[config.mk]
export PLATFORM = asap7
export DESIGN_NAME = uart_debug_ctrl
export DESIGN_NICKNAME = d
export VERILOG_FILES = /design/src/rtl/uart_debug_ctrl.sv
export SDC_FILE = /design/constraint.sdc
export NUM_CORES = 1
export LEC_CHECK = 0
export BUFFER_PORTS_ARGS = -buffer_cell BUFx3_ASAP7_75t_R
export CAP_MARGIN = 15
export CORE_ASPECT_RATIO = 0.9
export CORE_MARGIN = 1
export CORE_UTILIZATION = 25
export CORNER = TC
export DETAILED_ROUTE_END_ITERATION = 8
export PLACE_DENSITY = 0.47
export SLEW_MARGIN = 5
export SYNTH_ARGS = -nofsm -noshare
export SYNTH_HDL_FRONTEND = slang
export SYNTH_SLANG_ARGS = --single-unit
export TNS_END_PERCENT = 30
[constraint.sdc]
# times in ps, capacitances in fF
create_clock -name i_clock -period 473 [get_ports i_clock]
set_input_delay 47.3 -clock i_clock [delete_from_list [all_inputs] [get_ports i_clock]]
set_output_delay 47.3 -clock i_clock [all_outputs]
set_load 5 [all_outputs]
[src/rtl/uart_debug_ctrl.sv]
// ---------------------------------------------------------------------------
// uart_debug_ctrl
//
// Debug controller sitting between the board UART and the MIPS core.
// After reset it assembles received UART bytes into instruction words and
// writes them into instruction memory until the halt word has been written
// (or the memory is full). It then accepts command bytes to free-run or
// single-step the core, and reports a status word back over the UART after
// each step and when the core halts.
//
// Ports:
//   i_clock        system clock (all state changes on its rising edge)
//   i_reset        synchronous, active-high reset
//   i_rx_done      one-cycle pulse, i_rx_data holds a received byte
//   i_rx_data      received byte
//   i_tx_available UART transmitter idle
//   o_tx_signal    one-cycle pulse to start transmitting o_tx_result
//   o_tx_result    byte to transmit (held until the next byte)
//   o_imem_we      instruction memory write strobe
//   o_imem_addr    instruction memory write address
//   o_imem_data    instruction memory write data
//   o_cpu_enable   core clock-enable
//   i_cpu_halt     core has retired the halt word (level)
//   i_status       word reported back to the host (PC or WB result)
//   o_state        current FSM state, for debug
//
// Optional feature (macro UART_DEBUG_TIMEOUT_EN):
//   When defined, a partial word held in LOAD is discarded if no further
//   byte arrives within TIMEOUT_CYCLES cycles. When undefined, a partial
//   word waits indefinitely.
// ---------------------------------------------------------------------------
module uart_debug_ctrl #(
    parameter int                         DATA_WIDTH      = 32,
    parameter int                         DATA_WIDTH_UART = 8,
    parameter int                         IMEM_DEPTH      = 64,
    parameter int                         MSB_FIRST       = 0,
    parameter logic [DATA_WIDTH-1:0]      HALT_WORD       = 32'hFC000000,
    parameter logic [DATA_WIDTH_UART-1:0] CMD_STEP_MODE   = 8'hFF,
    parameter logic [DATA_WIDTH_UART-1:0] CMD_STEP        = 8'hAA,
    parameter logic [DATA_WIDTH_UART-1:0] CMD_RUN         = 8'hCC
`ifdef UART_DEBUG_TIMEOUT_EN
    ,
    parameter int                         TIMEOUT_CYCLES  = 200000
`endif
) (
    input  logic                          i_clock,
    input  logic                          i_reset,
    input  logic                          i_rx_done,
    input  logic [DATA_WIDTH_UART-1:0]    i_rx_data,
    input  logic                          i_tx_available,
    output logic                          o_tx_signal,
    output logic [DATA_WIDTH_UART-1:0]    o_tx_result,
    output logic                          o_imem_we,
    output logic [$clog2(IMEM_DEPTH)-1:0] o_imem_addr,
    output logic [DATA_WIDTH-1:0]         o_imem_data,
    output logic                          o_cpu_enable,
    input  logic                          i_cpu_halt,
    input  logic [DATA_WIDTH-1:0]         i_status,
    output logic [2:0]                    o_state
);

    localparam int AW        = $clog2(IMEM_DEPTH);
    localparam int NUM_BYTES = DATA_WIDTH / DATA_WIDTH_UART;
    localparam int CW        = $clog2(NUM_BYTES + 1);

    localparam logic [CW-1:0] LAST_BYTE = CW'(NUM_BYTES - 1);
    localparam logic [AW-1:0] LAST_ADDR = AW'(IMEM_DEPTH - 1);

`ifdef UART_DEBUG_TIMEOUT_EN
    localparam int            TW       = $clog2(TIMEOUT_CYCLES + 1);
    localparam logic [TW-1:0] TMO_LAST = TW'(TIMEOUT_CYCLES - 1);
`endif

    typedef enum logic [2:0] {
        LOAD      = 3'd0,
        CMD       = 3'd1,
        RUN       = 3'd2,
        STEP_EXEC = 3'd3,
        SEND      = 3'd4,
        DONE      = 3'd5
    } state_t;

    typedef enum logic [1:0] {
        TX_WAIT_IDLE = 2'd0,
        TX_WAIT_FALL = 2'd1,
        TX_WAIT_RISE = 2'd2
    } tx_phase_t;

    state_t                     state_q,      state_d;
    logic [CW-1:0]              byte_cnt_q,   byte_cnt_d;
    logic [DATA_WIDTH-1:0]      word_q,       word_d;
    logic [AW-1:0]              addr_q,       addr_d;
    logic                       we_q,         we_d;
    logic [DATA_WIDTH-1:0]      wdata_q,      wdata_d;
    logic                       step_mode_q,  step_mode_d;
    logic                       done_flag_q,  done_flag_d;
    logic                       step_phase_q, step_phase_d;
    logic [DATA_WIDTH-1:0]      status_q,     status_d;
    logic [CW-1:0]              tx_cnt_q,     tx_cnt_d;
    tx_phase_t                  tx_phase_q,   tx_phase_d;
    logic                       tx_signal_q,  tx_signal_d;
    logic [DATA_WIDTH_UART-1:0] tx_result_q,  tx_result_d;
`ifdef UART_DEBUG_TIMEOUT_EN
    logic [TW-1:0]              tmo_q,        tmo_d;
`endif

    logic [DATA_WIDTH_UART-1:0] tx_byte;

    // Insert a new byte into the partial word. Shifting (rather than
    // indexing by the byte counter) leaves the first byte received at the
    // bottom for LSB-first order, or at the top for MSB-first order, once
    // the word is complete.
    function automatic logic [DATA_WIDTH-1:0] assemble(
        input logic [DATA_WIDTH-1:0]      w,
        input logic [DATA_WIDTH_UART-1:0] b
    );
        if (MSB_FIRST != 0)
            return (w << DATA_WIDTH_UART) | DATA_WIDTH'(b);
        else
            return (w >> DATA_WIDTH_UART) | (DATA_WIDTH'(b) << (DATA_WIDTH - DATA_WIDTH_UART));
    endfunction

    // The status register is shifted after every byte, so the byte to send
    // always sits at the same end of it.
    assign tx_byte = (MSB_FIRST != 0) ? status_q[DATA_WIDTH-1 -: DATA_WIDTH_UART]
                                      : status_q[DATA_WIDTH_UART-1:0];

    assign o_state      = state_q;
    assign o_imem_we    = we_q;
    assign o_imem_addr  = addr_q;
    assign o_imem_data  = wdata_q;
    assign o_tx_signal  = tx_signal_q;
    assign o_tx_result  = tx_result_q;
    // A step is a single enabled cycle followed by a settle cycle in which
    // the core's post-step status is captured.
    assign o_cpu_enable = (state_q == RUN) || ((state_q == STEP_EXEC) && !step_phase_q);

    always_ff @(posedge i_clock) begin
        if (i_reset) begin
            state_q      <= LOAD;
            byte_cnt_q   <= '0;
            word_q       <= '0;
            addr_q       <= '0;
            we_q         <= 1'b0;
            wdata_q      <= '0;
            step_mode_q  <= 1'b0;
            done_flag_q  <= 1'b0;
            step_phase_q <= 1'b0;
            status_q     <= '0;
            tx_cnt_q     <= '0;
            tx_phase_q   <= TX_WAIT_IDLE;
            tx_signal_q  <= 1'b0;
            tx_result_q  <= '0;
`ifdef UART_DEBUG_TIMEOUT_EN
            tmo_q        <= '0;
`endif
        end else begin
            state_q      <= state_d;
            byte_cnt_q   <= byte_cnt_d;
            word_q       <= word_d;
            addr_q       <= addr_d;
            we_q         <= we_d;
            wdata_q      <= wdata_d;
            step_mode_q  <= step_mode_d;
            done_flag_q  <= done_flag_d;
            step_phase_q <= step_phase_d;
            status_q     <= status_d;
            tx_cnt_q     <= tx_cnt_d;
            tx_phase_q   <= tx_phase_d;
            tx_signal_q  <= tx_signal_d;
            tx_result_q  <= tx_result_d;
`ifdef UART_DEBUG_TIMEOUT_EN
            tmo_q        <= tmo_d;
`endif
        end
    end

    always_comb begin
        state_d      = state_q;
        byte_cnt_d   = byte_cnt_q;
        word_d       = word_q;
        addr_d       = addr_q;
        we_d         = 1'b0;
        wdata_d      = wdata_q;
        step_mode_d  = step_mode_q;
        done_flag_d  = done_flag_q;
        step_phase_d = step_phase_q;
        status_d     = status_q;
        tx_cnt_d     = tx_cnt_q;
        tx_phase_d   = tx_phase_q;
        tx_signal_d  = 1'b0;
        tx_result_d  = tx_result_q;
`ifdef UART_DEBUG_TIMEOUT_EN
        tmo_d        = '0;
`endif

        case (state_q)
            LOAD: begin
`ifdef UART_DEBUG_TIMEOUT_EN
                // Idle time is only counted while a partial word is held;
                // any received byte restarts the count via the default.
                if ((byte_cnt_q != '0) && !i_rx_done) begin
                    if (tmo_q == TMO_LAST) begin
                        byte_cnt_d = '0;
                        word_d     = '0;
                    end else begin
                        tmo_d = tmo_q + 1'b1;
                    end
                end
`endif
                if (i_rx_done) begin
                    if (byte_cnt_q == LAST_BYTE) begin
                        we_d       = 1'b1;
                        wdata_d    = assemble(word_q, i_rx_data);
                        word_d     = '0;
                        byte_cnt_d = '0;
                    end else begin
                        word_d     = assemble(word_q, i_rx_data);
                        byte_cnt_d = byte_cnt_q + 1'b1;
                    end
                end
                // The write cycle is one cycle after the last byte; the
                // address advances and the exit decision is made as it ends.
                // The last memory slot does not wrap back to zero.
                if (we_q) begin
                    if (addr_q != LAST_ADDR) begin
                        addr_d = addr_q + 1'b1;
                    end
                    if ((wdata_q == HALT_WORD) || (addr_q == LAST_ADDR)) begin
                        state_d    = CMD;
                        byte_cnt_d = '0;
                        word_d     = '0;
                        we_d       = 1'b0;
                    end
                end
            end

            CMD: begin
                if (i_rx_done) begin
                    if (i_rx_data == CMD_STEP_MODE) begin
                        step_mode_d = 1'b1;
                    end else if (i_rx_data == CMD_STEP) begin
                        if (step_mode_q) begin
                            state_d      = STEP_EXEC;
                            step_phase_d = 1'b0;
                        end
                    end else if (i_rx_data == CMD_RUN) begin
                        state_d = RUN;
                    end
                end
            end

            RUN: begin
                if (i_cpu_halt) begin
                    status_d    = i_status;
                    done_flag_d = 1'b1;
                    state_d     = SEND;
                    tx_cnt_d    = '0;
                    tx_phase_d  = TX_WAIT_IDLE;
                end
            end

            STEP_EXEC: begin
                if (i_cpu_halt) begin
                    done_flag_d = 1'b1;
                end
                if (!step_phase_q) begin
                    step_phase_d = 1'b1;
                end else begin
                    step_phase_d = 1'b0;
                    status_d     = i_status;
                    state_d      = SEND;
                    tx_cnt_d     = '0;
                    tx_phase_d   = TX_WAIT_IDLE;
                end
            end

            SEND: begin
                // Each byte is a full handshake: pulse while the transmitter
                // is idle, then see it go busy and return to idle before the
                // next byte is offered.
                case (tx_phase_q)
                    TX_WAIT_IDLE: begin
                        if (i_tx_available) begin
                            tx_signal_d = 1'b1;
                            tx_result_d = tx_byte;
                            tx_phase_d  = TX_WAIT_FALL;
                        end
                    end
                    TX_WAIT_FALL: begin
                        if (!i_tx_available) begin
                            tx_phase_d = TX_WAIT_RISE;
                        end
                    end
                    TX_WAIT_RISE: begin
                        if (i_tx_available) begin
                            status_d   = (MSB_FIRST != 0) ? (status_q << DATA_WIDTH_UART)
                                                          : (status_q >> DATA_WIDTH_UART);
                            tx_phase_d = TX_WAIT_IDLE;
                            if (tx_cnt_q == LAST_BYTE) begin
                                tx_cnt_d = '0;
                                state_d  = done_flag_q ? DONE : CMD;
                            end else begin
                                tx_cnt_d = tx_cnt_q + 1'b1;
                            end
                        end
                    end
                    default: begin
                        tx_phase_d = TX_WAIT_IDLE;
                    end
                endcase
            end

            DONE: begin
                // Terminal until reset.
            end

            default: begin
                state_d = LOAD;
            end
        endcase
    end

endmodule

# Word level (Yosys, flattened, before mapping)

Cells that the tools add are included.

Bitwise operators: 5
Reductions and logical operators: 20
Equal/unequal tests: 31
$add $sub $neg: 3
Muxes and demuxes: 51

Operators by type and width:

| kind                   | count |
|---|---|
| $mux W32               | 8 |
| $pmux W32 S3           | 1 |
| $mux W3                | 22 |
| $eq A32 B32 Y1 const B | 1 |
| $or A24 B32 Y32        | 1 |
| $eq A8 B8 Y1 const B   | 3 |
| $ne A2 B2 Y1 const B   | 11 |
| $pmux W3 S6            | 1 |
| $ne A3 B3 Y1 const B   | 5 |
| $eq A3 B2 Y1 const B   | 4 |
| $pmux W2 S3            | 2 |
| $reduce_and A12 Y1     | 1 |
| $reduce_and A3 Y1      | 4 |
| $mux W1                | 10 |
| $mux W2                | 5 |
| $reduce_and A5 Y1      | 2 |
| $pmux W3 S3            | 1 |
| $add A3 B1 Y3 const B  | 2 |
| $add A6 B1 Y6 const B  | 1 |
| $eq A3 B3 Y1 const B   | 2 |
| $eq A6 B6 Y1 const B   | 1 |
| $ne A6 B6 Y1 const B   | 1 |
| $reduce_and A6 Y1      | 1 |
| $not A1 Y1             | 4 |
| other kinds (14)       | 16 |

Register bits: 126
Bits of input ports: 45
Word-level logic and storage cells: 124
Output and inout bits: 52

# Longest topological paths before layout

Gate-level depths: netlist of run 1.

Word-level depth: 6
Depth in mapped cells: 9
Depth with buffers taken out: 6

# Least setup slack after synthesis of run 1

No wires, ideal clock.

Kind: register to register
Start point: reg state_q[2] (netlist: o_state[2])
End point: reg wdata_q[23] (netlist: o_imem_data[23])
Library setup time: 20.3 ps
Data arrival time: 286.5 ps
Setup slack: 166.2 ps
Stages on the path, launching flop included: 8
Buffers on the path: 3
Data required time: 452.7 ps
Period minus slack after synthesis: 306.8 ps
Cell sequence: DFFHQNx1 BUFx2 AND3x1 AND2x2 AND2x2 BUFx2 BUFx2 OA211x2

Word-level cells in the longest chain between the ends: 2

Ends and longest elaborated chain:

| item                        | RTL line | RTL |
|---|---|---|
| start, declared             | 89       | `state_t state_q, state_d;` |
| start signal, assigned      | 158      | `state_q <= state_d;` |
| $logic_not A3 Y1            | 197      | `case (state_q)` |
| $reduce_and A3 Y1 (no line) | -        |  |
| end signal, assigned        | 163      | `wdata_q <= wdata_d;` |
| end, declared               | 94       | `logic [DATA_WIDTH-1:0] wdata_q, wdata_d;` |

Every way passes these cells.
A chain may end at the register's enable or synchronous reset.

# Final worst setup path of run 1

Start point: reg state_q[0] (netlist: o_state[0])
End point: reg status_q[15]

Word-level cells in the longest chain between the ends: 3
Elaborated cells on any way between the ends: 10
Those cells by class: eq/ne (7); mux (1); reduce/logical (2)

Ends and longest elaborated chain:

| item                                                         | RTL line | RTL |
|---|---|---|
| $eq A3 B3 Y1 or $eq A3 B2 Y1 (tied branches)                 | 197      |  |
| $ne A2 B2 Y1 (no line) or $reduce_bool A3 Y1 (tied branches) | -        |  |
| $reduce_and A5 Y1 (no line)                                  | -        |  |
| end signal, assigned                                         | 167      | `status_q <= status_d;` |
| end, declared                                                | 98       | `logic [DATA_WIDTH-1:0] status_q, status_d;` |

Several ways; a longest one is shown, not always the timed one.

==> metrics.yaml, run 1 <==
setup_path:
  crit_arrival_ps: 409
  criticalPathCategory: "reg -> reg"
  critPathCaptureType: "flip-flop"
  crit_fanout: 31
  required_ps: 535
  startpoint_type: "flip-flop"
synthesis:
  synthXorXnorAreaFrac: 0.00590
  ys_ff_latch: 118
  yosysWarnings: 1
  synth_comb_area_leader: "compound AO/OA/AOI/OAI gates"
  synth_fp_nets: 670
  yosysTopAreaCell: "DFFHQNx1"
  synth_area_sq_um: 81.5
  yosysTopAreaCellShare: 0.422
  yosys-top-cells-area: "DFFHQNx1 42%, OA21x2 10%, NAND2x1 7.9%, OA211x2 6.4%, AOI211x1 5.4%"
  seq_area_frac_synth: 0.422
  synth_area_per_cell_sq_um: 0.130
  synthCells: 625
  synth-compound-area-share: 0.259
  synth_fa_ha_area_frac: 0
  synth_cell_type_count: 28
  synth-simple-area-share: 0.234
clocking:
  cts-root-buf: "BUFx4"
  path_clk_slew_ps: 14
  post_cts_resized: 0
  clk_latency_ps: 84
  h-tree-depth: 4
  postCtsHoldBufs: 12
  postCtsSetupBuffers: 0
  cts_buffers: 17
  cts_tree: "built"
  clk_path_buf_depth: 2
  cts_sinks: 118
cells_and_area:
  n_antenna_cell: 0
  seq_area_sq_um: 34.4
  fill_cells: 1499
  multi_input_area_sq_um: 40.7
  drive_gt1_frac: 0.412
  area_growth_pct: 19.9
  stdcell_count: 854
  final_common_cell: "DFFHQNx1"
  mostFrequentLayoutCells: "118 x DFFHQNx1, 101 x BUFx3, 83 x OA21x2"
  layout.nets: 760
power:
  p_leak_nw: 99.4
  peakVddDrop_v: 0.00309
  pwr-share-seq: 0.422
  combinationalPowerShare: 0.068
  switching_share: 0.210
  p_int_uw: 575
  power_uw: 728
  power.density_nw_per_um2: 7440
  power_frac_clock: 0.510
  switchingPower_uw: 153
detailed_routing:
  vias: 5631
  drt_iter0_drc: 114
  drt-vias-per-instance: 6.59
  ant_nets: 0
  drtPass1Iterations: 4
  wl_per_cell_um: 2.08
  drc_errors: 0
  wl_um: 1780
global_route:
  overflow: 0
  grtUsagem2: 0.135
  track_usage: 0.0552
  grt_max_degree: 58
  grt_pass1_vias: 5313
  use_m4: 0.0252
  grt.busiest_layer: "M2"
  grt_use_m3: 0.0954
  grt_pass1_wl_um: 2780
sta:
  fin_crit_ps: 347
  finalSetupTns_ps: 0
  timing.fmax_ghz: 2.88
  relSlewSlack: 0.470
  rsz0062_at_grt: "no"
  hold_violations: 0
  fin_crit_sh: 0.734
  clock_skew_ps: 6.29
  report.final.slew_viol_count: 0
  tightest_slew_ps: 170
  setup_viol: 0
floorplan:
  die_w_um: 21.0
  io_pins: 97
  die_h_um: 19.1
  start_util: 0.252
  fp-row-count: 63
  dieArea_sq_um: 402
  fp.coreArea_sq_um: 323
outcome:
  status: "complete, no violations"
run:
  drv_cap: 0
place:
  place_congestion: 0.527
  dp_cells: 808
  dp.final_hpwl_um: 1240
  io_buffers: 96
worst_hold_path:
  hold_path.class: "in -> reg"
[registers in the layout (all words and copies together) (netlist names)]
register / cells
word_q: 24
step_mode_q: 1
o_imem_data: 32
o_tx_signal: 1
o_imem_we: 1
o_state: 3
byte_cnt_q: 3
o_imem_addr: 6
tx_phase_q: 2
status_q: 32
done_flag_q: 1
o_tx_result: 8
step_phase_q: 1
tx_cnt_q: 3
[cells in the mapped netlist]
cell type    n
INVx2        1
OAI22x1      1
XNOR2x2      3
INVx1       63
OR4x1        7
NAND2x1     74
OA21x2      83
NOR2x2       1
NOR2x1      31
AND2x2      10
NOR3x1       1
DFFHQNx1   118
BUFx3        6
AND3x1      27
AND4x1       7
OR5x1        5
AND5x1       2
OR3x1       42
INVx3        2
OAI21x1      2
AO21x1       9
AOI21x1     13
OA211x2     45
AOI211x1    25
BUFx2       40
AO221x1      1
OA221x2      1
OR2x2        5
[area by class of cell]
| class | instances | area share |
|---|---|---|
| Multi-Input combinational cell | 395 | 0.416 |
| Clock buffer | 30 | 0.0583 |
| Inverter | 66 | 0.0303 |
| Tap cell | 126 | 0.0376 |
| Timing Repair Buffer | 117 | 0.104 |
| Sequential cell | 118 | 0.352 |
| Clock inverter | 2 | 0.00179 |
[worst max-delay path: stages, from the launching register on]
cell      delay (ps)
DFFHQNx1          86
NAND2x1           40
OR2x2             82
BUFx6f            50
NAND2x1           12
OA21x2            18
OA21x2            17
AOI211x1          14
[stage by stage]
stage | hold WS [ps] | utilization | cell area [sq um] | setup WS (ps)
finish | 4.59 | 0.302 | 97.8 | 126
detailed placement | 57.9 | 0.281 | 90.9 | 133
CTS | 0.534 | 0.302 | 97.6 | 125
global placement | 57.9 | 0.281 | 90.9 | 135
floorplan | 56.0 | - | 81.5 | 166
global route | 0.148 | 0.302 | 97.8 | 108
[layer usage]
| layer | vias up | wire length (um) | share of wire |
|---|---|---|---|
| M1 | 2328 | - | - |
| M2 | 3028 | 830 | 0.47 |
| M3 | 214 | 762 | 0.43 |
| M4 | 61 | 135 | 0.076 |
| M5 | 0 | 51 | 0.029 |
| M6 | 0 | 0 | 0 |
| M7 | - | 0 | 0 |
[logic make-up (layout without fill, tap and decap cells)]
logic type | after synthesis | after routing
simple gates | 212 | 212
flops | 118 | 118
compound gates | 180 | 180
xor+xnor | 3 | 3
buf+inv | 112 | 215
[power by group through the flow]
| stage | Clock (mW) | Combinational (mW) | Sequential (mW) |
|---|---|---|---|
| 2_1_floorplan | 0 | 0.0331 | 0.315 |
| 3_3_place_gp | 0 | 0.0483 | 0.316 |
| 3_5_place_dp | 0 | 0.0481 | 0.316 |
| 4_1_cts | 0.377 | 0.0499 | 0.307 |
| 5_1_grt | 0.387 | 0.0523 | 0.307 |
| 6_report | 0.371 | 0.0497 | 0.307 |
[path summary, 6_finish.rpt]
check / start / to / depth (start not counted) / slack [ps]
setup / recovery: o_state[0]$_SDFFE_PP0P_ / status_q[15]$_SDFFE_PP0P_ / 7 / 126
hold / removal: i_status[26] / status_q[26]$_SDFFE_PP0P_ / 4 / 5
setup reg to reg: o_state[0]$_SDFFE_PP0P_ / status_q[15]$_SDFFE_PP0P_ / 7 / 126
hold reg to reg: status_q[10]$_SDFFE_PP0P_ / status_q[10]$_SDFFE_PP0P_ / 1 / 58
Power figures use the tool's default switching activity.
==> run 2: changes to the inputs <==
PLACE_DENSITY = 0.49   (was 0.47)
clock period = 300 ps   (was 473 ps; I/O delays follow)
==> metrics.yaml, run 2 (synthesis gave the netlist of run 1 again) <==
global_route:
  grt_pass1_vias: 5698  # +7.2%
  overflow: 0  # unchanged
  grt_max_degree: 44  # -24%
  grt_pass1_wl_um: 2910  # +4.8%
  track_usage: 0.0577  # +0.00249
place:
  io_buffers: 96  # unchanged
  place_congestion: 0.532  # +0.99%
  placed_area_sq_um: 93.2  # +2.5%
  dp_cells: 828  # +2.5%
  dp.final_hpwl_um: 1340  # +8.2%
sta:
  report.final.slew_viol_count: 0  # unchanged
  setup_viol: 0  # unchanged
  hold_violations: 0  # unchanged
  rsz0062_at_grt: "yes"
  clock_skew_ps: 7.81  # +1.52 ps
  relSlewSlack: 0.494  # +0.0246
  finalSetupTns_ps: 0  # unchanged
  hold_ws_ps: 2.49  # -2.10 ps
  timing.fmax_ghz: 3.41  # +18%
  tightest_slew_ps: 162  # -7.86 ps
  fin_crit_sh: 0.977  # +0.243
  fin_crit_ps: 293  # -54.1 ps
worst_hold_path:
  hold_end: "status_q[8]$_SDFFE_PP0P_"
  hold_path.class: "in -> reg"
  hp-start: "i_status[8]"
  hold_path_depth: 5  # +1
setup_path:
  required_ps: 363  # -172 ps
  reg2reg_slack_ps: 7  # -119 ps
  rr_endpoint: "status_q[24]$_SDFFE_PP0P_"
  crit_arrival_ps: 357  # -53 ps
  critPathCaptureType: "flip-flop"
  rr_worst_depth: 7  # unchanged
  r2r-start: "o_state[1]$_SDFFE_PP0P_"
  crit_fanout: 18  # -42%
  criticalPathCategory: "reg -> reg"
  startpoint_type: "flip-flop"
detailed_routing:
  wl_per_cell_um: 2.06  # -1.3%
  drc_errors: 0  # unchanged
  topRoutingLayerUsed: "M5"
  drt-vias-per-instance: 6.55  # -0.65%
  ant_nets: 0  # unchanged
  wl_m3_um: 851  # +12%
  drtPass1Iterations: 3  # -1
  wl_m2_um: 867  # +4.5%
  wl_um: 1880  # +5.8%
  m4WireLength_um: 98  # -27%
  vias: 5994  # +6.4%
  drt_iter0_drc: 97  # -15%
power:
  p_int_uw: 868  # +51%
  switching_share: 0.248  # +0.0381
  combinationalPowerShare: 0.077  # +0.009
  p_leak_nw: 109  # +9.3%
  pwr-share-seq: 0.418  # -0.004
  switchingPower_uw: 287  # +87%
  power_frac_clock: 0.505  # -0.005
  power.density_nw_per_um2: 11100  # +49%
  peakVddDrop_v: 0.00327  # +5.9%
  power_mw: 1.15  # +59%
floorplan:
  io_pins: 97  # unchanged
  die_h_um: 19.1  # unchanged
  die_w_um: 21.0  # unchanged
  start_util: 0.252  # unchanged
  fp-row-count: 63  # unchanged
  dieArea_sq_um: 402  # unchanged
  fp.coreArea_sq_um: 323  # unchanged
clocking:
  path_clk_slew_ps: 16  # +2 ps
  cts_buffers: 17  # unchanged
  cts_tree: "built"
  h-tree-depth: 4  # unchanged
  cts_sinks: 118  # unchanged
  clk_path_buf_depth: 2  # unchanged
  cts-root-buf: "BUFx4"
  clk_latency_ps: 86  # +2 ps
cells_and_area:
  drive_gt1_frac: 0.461  # +0.0493
  final_area_sq_um: 104  # +6.2%
  fill_cells: 1527  # +1.9%
  n_antenna_cell: 0  # unchanged
  layout.nets: 821  # +8.0%
  area_growth_pct: 27.4
  mostFrequentLayoutCells: "115 x DFFHQNx1, 112 x BUFx3, 83 x OA21x2"
  stdcell_count: 915  # +7.1%
  final_common_cell: "DFFHQNx1"
run:
  drv_cap: 0  # unchanged
outcome:
  status: "complete, no violations"
[run 2: cell count changes in the layout (fill, tap and decap cells not counted), moves of 2 or more]
cell,delta
BUFx2,+34
BUFx6f,+12
BUFx3,+11
INVx6,+4
BUFx10,-3
DFFHQNx1,-3
DFFHQNx2,+3
BUFx4f,-2
CKINVDCx5p33,+2
INVx5,+2
[run 2: worst max path at each step]
stage / from / endpoint / slack [ps] / cells past startpoint
floorplan: o_state[0]$_SDFFE_PP0P_ / o_state[1]$_SDFFE_PP0P_ / 3 / 7
global placement: i_rx_data[0] / o_state[1]$_SDFFE_PP0P_ / 9 / 7
detailed placement: i_rx_data[4] / o_state[1]$_SDFFE_PP0P_ / 10 / 7
CTS: o_state[1]$_SDFFE_PP0P_ / o_cpu_enable / 0.3 / 5
global route: o_state[2]$_SDFFE_PP0P_ / status_q[3]$_SDFFE_PP0P_ / -0.5 / 7
finish: o_state[1]$_SDFFE_PP0P_ / status_q[24]$_SDFFE_PP0P_ / 7 / 7
[run 2: per-stage QoR]
stage	setup WS, ps	util
3_3_place_gp	9.19	0.288
6_report	6.76	0.321
5_1_grt	-0.537	0.321
2_1_floorplan	3.10	-
4_1_cts	0.322	0.318
3_5_place_dp	9.74	0.288
[run 2: what timing repair did]
item	4_1_cts	5_1_grt
resized for setup	2	8
setup endpoints to repair	1	18
setup buffers	1	2
hold buffers	44	8
endpoints found under the hold margin	41	8
[run 2: power by group through the flow]
stage          clock, mW  sequential, mW  combinational (mW)
4_1_cts            0.591           0.483              0.0883
6_report           0.582           0.483              0.0890
3_5_place_dp           0           0.498              0.0785
2_1_floorplan          0           0.497              0.0523
3_3_place_gp           0           0.498              0.0785
5_1_grt            0.607           0.482              0.0936
[run 2: layout make-up]
| cell class | count | area (sq um) | area share |
|---|---|---|---|
| clock inverters | 11 | 1.84 | 0.0177 |
| inverters | 66 | 2.96 | 0.0285 |
| repair buffers | 178 | 15.6 | 0.150 |
| well taps | 126 | 3.67 | 0.0354 |
| flip-flops and latches | 118 | 34.5 | 0.332 |
| clock buffers | 21 | 4.56 | 0.0439 |
| multi-input cells | 395 | 40.8 | 0.393 |
[run 2: critical path: stages (launching register included)]
cell      delay, ps
DFFHQNx2         76
BUFx3            29
AND3x1           15
OA21x2           27
OA211x2          43
BUFx6f           30
OR3x1            35
AOI21x1          13
[run 2: per-layer routing]
layer	vias to the layer above	GRT usage
M5	0	0.0188
M3	220	0.105
M2	3248	0.142
M7	-	0
M1	2450	-
M6	0	0
M4	76	0.0179
==> run 3: changes to the inputs <==
REMOVE_ABC_BUFFERS = 1   (was not set)
==> metrics.yaml, run 3 (synthesis gave the netlist of run 1 again) <==
outcome:
  status: "complete, no violations"
setup_path:
  required_ps: 361  # -2 ps
  slowest_delay_ps: 61  # -15 ps
  crit_chain: "BUFx3, AND3x1, OA21x2, OA211x2, BUFx6f, OA21x2, AOI211x1"
  rr_worst_depth: 7  # unchanged
  cp_num_buf_inv: 2  # unchanged
  critPathCaptureType: "flip-flop"
  cpMostUsedCell: "OA21x2"
  crit_arrival_ps: 357  # about the same
  criticalPathCategory: "reg -> reg"
  rr_endpoint: "status_q[11]$_SDFFE_PP0P_"
  r2r-start: "o_state[2]$_SDFFE_PP0P_"
  crit_fanout: 25  # +7
  reg2reg_slack_ps: 4  # -3 ps
  startpoint_type: "flip-flop"
  slowest_stage: "DFFHQNx1"
  path_delay_family: "compound AO/OA/AOI/OAI gates"
detailed_routing:
  drc_errors: 0  # unchanged
  drtPass1Iterations: 6  # +3
  wl_um: 1850  # -1.6%
  drt_iter0_drc: 88  # -9.3%
  wl_per_cell_um: 2.02  # -1.9%
  ant_nets: 0  # unchanged
  drt-vias-per-instance: 6.53  # -0.37%
  vias: 5985  # -0.15%
sta:
  timing.fmax_ghz: 3.37  # -1.1%
  clock_skew_ps: 6.66  # -1.14 ps
  finalSetupTns_ps: 0  # unchanged
  relSlewSlack: 0.465  # -0.0288
  fin_crit_ps: 296  # +3.21 ps
  setup_viol: 0  # unchanged
  rsz0062_at_grt: "yes"
  tightest_slew_ps: 171  # +9.20 ps
  fin_ws_ps: 3.54  # -3.21 ps
  fin_crit_sh: 0.988  # +0.0107
  report.final.slew_viol_count: 0  # unchanged
  hold_violations: 0  # unchanged
cells_and_area:
  drive_gt1_frac: 0.460  # -0.00117
  area_growth_pct: 27.2
  n_antenna_cell: 0  # unchanged
  final_core_util: 0.321  # -0.000631
  seq_area_sq_um: 34.4  # about the same
  layout.nets: 823  # +0.24%
  mostFrequentLayoutCells: "117 x DFFHQNx1, 110 x BUFx3, 83 x OA21x2"
  final_common_cell: "DFFHQNx1"
  multi_input_area_sq_um: 40.8  # unchanged
  fill_cells: 1528  # +0.065%
worst_hold_path:
  hp-start: "i_status[30]"
  hold_path_depth: 5  # unchanged
  hold_end: "status_q[30]$_SDFFE_PP0P_"
  hold_path.class: "in -> reg"
floorplan:
  die_w_um: 21.0  # unchanged
  fp.coreArea_sq_um: 323  # unchanged
  start_util: 0.252  # unchanged
  fp-row-count: 63  # unchanged
  io_pins: 97  # unchanged
  dieArea_sq_um: 402  # unchanged
  die_h_um: 19.1  # unchanged
place:
  io_buffers: 96  # unchanged
  dp.final_hpwl_um: 1290  # -3.9%
  place_congestion: 0.533  # +0.17%
  dpl_worst_slack_ps: 13.4  # +3.63 ps
global_route:
  grt_max_degree: 41  # -6.8%
  grt_pass1_vias: 5645  # -0.93%
  grt_pass1_wl_um: 2850  # -2.1%
  track_usage: 0.0563  # -0.00144
  overflow: 0  # unchanged
clocking:
  cts_tree: "built"
  h-tree-depth: 4  # unchanged
  cts_buffers: 17  # unchanged
  path_clk_slew_ps: 17  # about the same
  cts-root-buf: "BUFx4"
  cts_sinks: 118  # unchanged
  clk_latency_ps: 85  # about the same
  clk_path_buf_depth: 2  # unchanged
run:
  drv_cap: 0  # unchanged
power:
  peakVddDrop_v: 0.00349  # +6.6%
  power.density_nw_per_um2: 10700  # -3.7%
  p_leak_nw: 108  # -1.0%
==> run 3: cell types whose count changed in the layout (fill, tap and decap cells not counted), sizes merged <==
cell,delta
INV,+1
CKINVDC,+1
==> run 3: what timing repair did <==
item,4_1_cts,5_1_grt
hold buffers,44,12
pin swaps,0,0
resized for setup,1,5
setup endpoints to repair,1,3
setup buffers,0,0
hold endpoints to repair,40,12
==> run 3: how the worst max path moves through the flow <==
stage                     cells after the start  slack [ps]                    start                          end
final                                         7           4  o_state[2]$_SDFFE_PP0P_    status_q[11]$_SDFFE_PP0P_
after global routing                          7          -1  o_state[2]$_SDFFE_PP0P_    status_q[11]$_SDFFE_PP0P_
after global placement                        6          16  o_state[1]$_SDFFE_PP0P_      o_state[1]$_SDFFE_PP0P_
after floorplan                               4         -96  o_state[0]$_SDFFE_PP0P_  o_imem_data[0]$_SDFFE_PP0P_
after detailed placement                      7          13             i_rx_data[0]      o_state[1]$_SDFFE_PP0P_
after CTS                                     5         0.2  o_state[1]$_SDFFE_PP0P_                 o_cpu_enable
==> run 3: per-layer routing <==
metal	wire, um	track usage	vias to the layer above
M7	0	0	-
M6	0	0	0
M5	81	0.0194	0
M4	103	0.0182	84
M3	840	0.104	209
M2	825	0.135	3238
M1	-	-	2454
==> run 3: worst min-delay path, stage by stage <==
cell and delay (ps):
BUFx2 15, BUFx3 16, BUFx2 17, NAND2x1 12, AOI21x1 10
==> run 3: layout make-up <==
class                   instances  share of cell area
clock inverters                13              0.0211
repair buffers                180               0.152
clock buffers                  19              0.0378
flip-flops and latches        118               0.332
well taps                     126              0.0354
multi-input cells             395               0.393
inverters                      66              0.0285
==> run 3: where the power goes <==
part / total [mW] / internal [mW] / switching, mW / leakage, nW
clock: 0.537 / 0.299 / 0.238 / 7.54
combinational: 0.0901 / 0.0477 / 0.0423 / 74.1
sequential: 0.483 / 0.477 / 0.00566 / 25.9
==> run 3: through the flow <==
stage                     hold WS [ps]  total power [mW]  instance area (sq um)  instances
after floorplan                   24.7             0.542                   78.1        579
after global placement            56.7             0.577                   93.3        829
after detailed placement          57.1             0.577                   93.3        829
after CTS                       0.0316              1.12                    103        905
after global routing             0.357              1.14                    104        917
final                             3.91              1.11                    104        917
